**config.mk**
```make
export PLATFORM = ihp-sg13g2
export DESIGN_NAME = operand_bus_arbiter
export DESIGN_NICKNAME = d
export VERILOG_FILES = /design/src/rtl/operand_bus_arbiter.sv
export SDC_FILE = /design/constraint.sdc
export NUM_CORES = 1
export LEC_CHECK = 0
export BUFFER_PORTS_ARGS = -buffer_cell sg13g2_buf_2
export CORE_UTILIZATION = 41
export DETAILED_ROUTE_END_ITERATION = 16
export PLACE_DENSITY = 0.7
export SYNTH_ARGS = -nofsm -noshare
export SYNTH_HDL_FRONTEND = slang
export SYNTH_SLANG_ARGS = --single-unit
```
**constraint.sdc**
```tcl
create_clock -name clk -period 2.3 [get_ports clk]
set_input_delay 0 -clock clk [delete_from_list [all_inputs] [get_ports clk]]
set_output_delay 0 -clock clk [all_outputs]
set_load 0.005 [all_outputs]
```
**src/rtl/operand_bus_arbiter.sv**
```systemverilog
// operand_bus_arbiter: round-robin arbiter sharing one registered ALU operand bus between 4 requesters
module operand_bus_arbiter #(
  parameter int WIDTH = 8
) (
  input  logic               clk,
  input  logic               rst_n,
  input  logic [3:0]         req,
  input  logic [4*WIDTH-1:0] req_data,
  output logic [3:0]         req_ack,
  output logic               out_valid,
  input  logic               out_ready,
  output logic [WIDTH-1:0]   out_data,
  output logic [1:0]         out_src,
  output logic [1:0]         sel,
  output logic               busy
);
  typedef enum logic {IDLE, HOLD} state_t;
  state_t state_q, state_d;
  logic [1:0] ptr_q, ptr_d, src_q, src_d, win, idx;
  logic [WIDTH-1:0] data_q, data_d;
  logic [3:0] ack_q, ack_d, mreq;
  logic found, arb;
  // a requester acked this cycle is still showing its old req, so mask it out
  always_comb begin
    mreq = req & ~ack_q;
    win = ptr_q;
    idx = ptr_q;
    found = 1'b0;
    for (int k = 1; k <= 4; k++) begin
      idx = ptr_q + 2'(k);
      if (!found && mreq[idx]) begin
        win = idx;
        found = 1'b1;
      end
    end
    arb = |mreq && (state_q == IDLE || out_ready);
    state_d = arb ? HOLD : (state_q == HOLD && out_ready) ? IDLE : state_q;
    ptr_d = arb ? win : ptr_q;
    src_d = arb ? win : src_q;
    data_d = arb ? req_data[win*WIDTH +: WIDTH] : data_q;
    ack_d = arb ? 4'(1) << win : 4'b0;
  end
  always_ff @(posedge clk) begin
    if (!rst_n) begin
      state_q <= IDLE;
      ptr_q <= 2'd3;
      src_q <= 2'd0;
      data_q <= '0;
      ack_q <= 4'b0;
    end else begin
      state_q <= state_d;
      ptr_q <= ptr_d;
      src_q <= src_d;
      data_q <= data_d;
      ack_q <= ack_d;
    end
  end
  assign out_valid = (state_q == HOLD);
  assign busy = out_valid;
  assign out_data = data_q;
  assign out_src = src_q;
  assign sel = src_q;
  assign req_ack = ack_q;
endmodule

```
==> results.md, run 1 <==
- Status: finished, final reports clean
- Worst IR Drop VDD: 2.09 mV
- Fmax: 0.673 GHz
- Leak Pwr: 143 nW
- H-Tree Level Count: 2
- Pin count of the biggest net entering global routing: 9
- # DRC: 0
- Post-Syn Area: 2010 um2
- Average footprint of a synthesized cell: around 16 um2
- Power Dens Cells: 333 nW/um2
- Postcts setup bufs: 0
- Num rows: 18
- Overall Power: 879 uW
- Placeable Area: around 4700 um2
- Die ar.: between 10000 and 15000 um2
- Share of layout cells above drive strength 1: 0.387
- Die Y-Extent: 105 um
- Register clock-pin slew on the reported worst setup and hold paths: ~0.040 ns
- Yosys cell types: 27
- Crit-path cells: nor2b_2 > a221oi_1 > o21ai_1 > buf_1 > mux2_2 > nand3_1 > nand3_1
- Post-synth top flop: dfrbpq_1
- Number of global-route vias before repair: 1105
- Initial antenna violation count: 0
- Delay-heaviest family, CP: compound AO/OA/AOI/OAI gates
- Crit-path max FO: 8
- Post-route ant nets: 0
- Final setup fails: 0
- Post-Layout Inst Area: about 2600 um2
- CTS Root Cell: buf_4
- Diodes inserted: 0
- Critical Path AT: 1.55 ns
- CP Buf/Inv Count: 1
- Critical Path RT: 2.37 ns
- Top cells by count, synth: dfrbpq_1, nand3_1, mux2_2, nor2_1, o21ai_1
- Starting DRC count in detailed routing: 71
- Slew Limit Fails: 0
- Critical path type: flip-flop to flip-flop
- Post-synthesis cell count: 122
- CTS tree: built
- HPWL after DPL: 3.92 mm
- Post-CTS Resized: 0
- Synth-to-layout area growth: 31.3%
- Hold path depth: 3
- Yosys warning count: 1
- Fin Setup TNS: 0 ns
- Seq cells post-synth: 17
- Cell taking the most area after synthesis: dfrbpq_1
- Post-CTS Hold Buffers: 0
- Routed wire length: roughly 4.6 mm
- Grt ovf: 0
- Slew HR: 0.859
- Top cells by area, synth: dfrbpq_1, mux2_2, nand3_1, a221oi_1, o21ai_1
- GPL Wtd Cong: 0.569
- Sequential share of the synthesized area: 0.414
- Avg WL per Cell: 23.0 um
- RSZ-0062 raised after global routing: false
- Length in cells of the worst reg-to-reg path: 7
- DRT Pass-1 Iters: 4
- CP peak stage delay: 0.32 ns
- Startpoint type of the worst setup path: flip-flop
- Worst path depth: 7
- Setup WS post-layout: around 0.81 ns
- # Taps: 0
- Max-fanout violation count: 0
- Die width: about 110 um
- Worst Setup End Kind: flip-flop
- DP Area: 2550 um2
- Tcrit/Tclk final: 0.646
- Clk Latency, worst-skew pair: about 0.19 ns
- I/O Buffers: 56
- Layout Skew: 0.00319 ns
- IO Pins: between 50 and 60
- CTS buffer count: 5
- Hold violation count in the final report: 0
- Yosys top cell area share: 0.414
- DR vias/cell: 5.39
- CP max-delay cell: o21ai_1
- Clock tree buffer depth: 2
- Crit path top cell by count: nand3_1
- Dpl ws: approximately 0.82 ns
- GRT Util Overall: 0.0614
- Nets@finish: roughly 240
- Slew @ Worst Pin: 0.354 ns
- Hold WC Path Type: input pin to flip-flop
- First-pass GRT wire length: 7.12 mm
- Final min period: 1.49 ns
- Via count: 1072
- Clock sinks: 17
- Max-capacitance violation count: 0
- Initial Util: 0.425
## cell type report
| class | instances | area (um2) |
|---|---|---|
| fillers | 288 | 2100 |
| multi-input cells | 89 | 1010 |
| flip-flops and latches | 17 | 833 |
| repair buffers | 63 | 559 |
| tie cells | 17 | 123 |
| clock buffers | 5 | 72.6 |
| inverters | 5 | 29.0 |
| clock inverters | 3 | 16.3 |
## state kept, by name (all words and copies together), names as in the netlist
signal    cells
busy          1
ptr_q         2
req_ack       4
out_src       2
out_data      8
## per-layer routing
layer,wire length (um),part of all wire,vias up,global-route usage
Metal3,2130,0.46,25,0.0959
Metal2,2340,0.51,460,0.157
Metal5,0,0,-,0
Metal4,117,0.026,0,0
Metal1,-,-,587,-
## layout by cell type (no fill, tap or decap)
cell type,n
and3_1,1
o21ai_1,8
buf_2,56
mux2_2,10
nor2b_2,2
nand3_1,17
nor2_1,9
buf_4,5
a21oi_2,2
buf_1,7
mux2_1,1
nand2_1,4
a21o_1,2
nand2b_1,6
a22oi_1,2
a221oi_1,7
nor2b_1,5
inv_1,7
nor4_1,2
inv_2,1
tiehi,17
nor3_1,3
a21oi_1,6
nand2_2,1
mux4_1,1
dfrbpq_1,17
## power by group
part | internal (mW) | total, mW | switching [mW]
Sequential | 0.458 | 0.476 | 0.0180
Clock | 0.0836 | 0.156 | 0.0720
Combinational | 0.131 | 0.248 | 0.117
## worst register-to-register path: stages (launching register included)
cell and delay [ns]:
dfrbpq_1 0.19, nor2b_2 0.12, a221oi_1 0.11, o21ai_1 0.32, buf_1 0.27, mux2_2 0.22, nand3_1 0.05, nand3_1 0.07
## logic make-up (layout without fill, tap and decap cells)
group           count (synthesis)  count (layout)  synth area share
other cells                     1              17           0.00361
buf+inv                        15              76            0.0812
flops                          17              17             0.414
compound gates                 27              27             0.152
simple gates                   50              50             0.222
mux                            12              12             0.127
## final timing paths
| path | from | end | slack, ns |
|---|---|---|---|
| max | req_ack[3] | out_data[0] | 0.81 |
| min | out_ready | busy | 0.05 |
| max reg2reg | req_ack[3] | out_data[0] | 0.81 |
| min reg2reg | out_data[5] | out_data[5] | 0.32 |
## per-stage QoR
step,std cells,util,hold WS [ns]
after detailed placement,191,0.539,0.241
after global routing,199,0.557,0.0477
after floorplan,138,-,0.103
after CTS,199,0.557,0.0447
after global placement,191,0.539,0.238
final,199,0.557,0.0467
Note: power is estimated with default switching activity, not from simulation.
==> inputs of run 2 (changes only) <==
==> constraint.sdc (replaced) <==
create_clock -name clk -period 1.44 [get_ports clk]
set_input_delay 0 -clock clk [delete_from_list [all_inputs] [get_ports clk]]
set_output_delay 0 -clock clk [all_outputs]
set_load 0.005 [all_outputs]
==> run 2 against run 1 <==
Combinational power rose by 66%. Design area rose by 1.4%. Die area did not move. Sequential share of layout area fell by 0.43 points. Non-clock buffer count rose by 4. Largest power group unchanged. Routed wire length rose by 4.3%. Largest cell class unchanged. Worst hold slack got worse by 0.0018 ns. Critical path type unchanged.
==> results.md, run 2 (synthesis results as in run 1) <==
- Slew Limit Fails: 0 (unchanged)
- Power Dens Cells: 532 nW/um2 (+60%)
- Critical Path RT: 1.50 ns (-0.87 ns)
- Nets@finish: 241 (+1.7%)
- Slew @ Worst Pin: 0.310 ns (-0.0442 ns)
- Die width: 105 um (unchanged)
- Post-layout util: 0.565 (+0.00766)
- CTS Root Cell: buf_4
- Synth-to-layout area growth: 33.1%
- Num rows: 18 (unchanged)
- Layout Skew: 0.00411 ns (+0.000922 ns)
- H-Tree Level Count: 2 (unchanged)
- Startpoint type of the worst setup path: flip-flop
- Status: finished, final reports clean
- Commonest non-fill, non-tap cells in the layout: buf_2, nand3_1, dfrbpq_1, tiehi, mux2_2
- Share of layout cells above drive strength 1: 0.399 (+0.0121)
- IO Pins: 57 (unchanged)
- Via count: 1099 (+2.5%)
- Fmax: 0.793 GHz (+18%)
- Worst Setup End Kind: flip-flop
- Diodes inserted: 0 (unchanged)
- I/O Buffers: 56 (unchanged)
- Final setup fails: 0 (unchanged)
- Max-capacitance violation count: 0 (unchanged)
- Fillers: 280 (-2.8%)
- Critical path type: flip-flop to flip-flop
- Initial Util: 0.425 (unchanged)
- Max reg flops: 8 (unchanged)
- Cells after DPL: 193 (+1.0%)
- Cell Count, Final, Fillers Out: 203 (+2.0%)
- GPL Wtd Cong: 0.578 (+1.4%)
- Hold violation count in the final report: 0 (unchanged)
- Clock tree buffer depth: 2 (unchanged)
- Initial antenna violation count: 0 (unchanged)
- Die ar.: 11000 um2 (unchanged)
- Tcrit/Tclk final: 0.875 (+0.229)
- DR vias/cell: 5.41 (+0.50%)
- # Taps: 0 (unchanged)
- Clk Latency, worst-skew pair: 0.19 ns (about the same)
- GRT Util Overall: 0.0644 (+0.00307)
- Most common cell after layout, fill and taps aside: buf_2
- RSZ-0062 raised after global routing: false
- Crit-path max FO: 8 (unchanged)
- Die Y-Extent: 105 um (unchanged)
- First-pass GRT wire length: 7.64 mm (+7.3%)
- Clock sinks: 17 (unchanged)
- Number of global-route vias before repair: 1173 (+6.2%)
- Slew HR: 0.877 (+0.0176)
- CTS buffer count: 5 (unchanged)
- Hold WC Path Type: input pin to flip-flop
- # DRC: 0 (unchanged)
- Final min period: 1.26 ns (-0.226 ns)
- HPWL after DPL: 4.04 mm (+2.9%)
- Critical Path AT: 1.32 ns (-0.23 ns)
- Grt ovf: 0 (unchanged)
- Leak Pwr: 142 nW (-1.1%)
- Post-route ant nets: 0 (unchanged)
- Fin Setup TNS: 0 ns (unchanged)
- CTS tree: built
- Pin count of the biggest net entering global routing: 9 (unchanged)
- Avg WL per Cell: 23.5 um (+2.2%)
- Starting DRC count in detailed routing: 85 (+20%)
- Post-CTS Hold Buffers: 0 (unchanged)
- Routed wire length: 4.78 mm (+4.3%)
- Placeable Area: 4740 um2 (unchanged)
- DRT Pass-1 Iters: 4 (unchanged)
- Max-fanout violation count: 0 (unchanged)
- Worst IR Drop VDD: 7.79 mV (+270%)
- Register clock-pin slew on the reported worst setup and hold paths: 0.04 ns (about the same)
## run 2: cell types whose count changed in the layout (fill, tap and decap cells not counted), sizes merged
cell and delta:
buf +4
## run 2: report_power, final
part           switching [mW]  internal, mW  total (mW)
clock network           0.117         0.134       0.251
logic                   0.192         0.220       0.412
registers              0.0303         0.731       0.761
total                   0.340          1.08        1.42
## run 2: through the flow
stage	worst slack, ns	power, mW	area, um2	hold slack (ns)
2_1_floorplan	0.329	1.07	2130	0.103
3_3_place_gp	0.130	1.16	2570	0.234
3_5_place_dp	0.0741	1.17	2570	0.241
4_1_cts	0.0646	1.43	2660	0.0384
5_1_grt	0.0870	1.50	2680	0.0542
6_report	0.179	1.42	2680	0.0448
## run 2: path summary, 6_finish.rpt
kind,start,end,slack (ns),cells after the start
max,req_ack[3],out_data[0],0.18,8
min,rst_n,busy,0.04,3
max reg2reg,req_ack[3],out_data[0],0.18,8
min reg2reg,out_data[3],out_data[3],0.34,2
## run 2: layout make-up
| type | instances | area [um2] | area share |
|---|---|---|---|
| inverters | 5 | 29.0 | 0.0108 |
| flip-flops and latches | 17 | 833 | 0.311 |
| multi-input cells | 89 | 1010 | 0.376 |
| tie cells | 17 | 123 | 0.0461 |
| clock buffers | 5 | 72.6 | 0.0271 |
| repair buffers | 67 | 595 | 0.222 |
| clock inverters | 3 | 16.3 | 0.00610 |
## run 2: worst max-delay path, cell delays in order, from the launching register on
cell and delay [ns]:
dfrbpq_1 0.20, nor2b_2 0.12, a221oi_1 0.11, o21ai_1 0.11, buf_2 0.11, buf_2 0.15, mux2_2 0.21, nand3_1 0.05
nand3_1 0.08
## run 2: per-layer routing
| metal | vias to the layer above | routed length (um) | GRT usage |
|---|---|---|---|
| Metal5 | - | 0 | 0 |
| Metal1 | 596 | - | - |
| Metal4 | 0 | 103 | 0 |
| Metal2 | 480 | 2450 | 0.163 |
| Metal3 | 23 | 2230 | 0.102 |
## run 2: what timing repair did
action,in CTS,in global routing
resized for setup,0,0
endpoints found under the setup margin,0,4
hold endpoints to repair,0,0
setup buffers,0,2
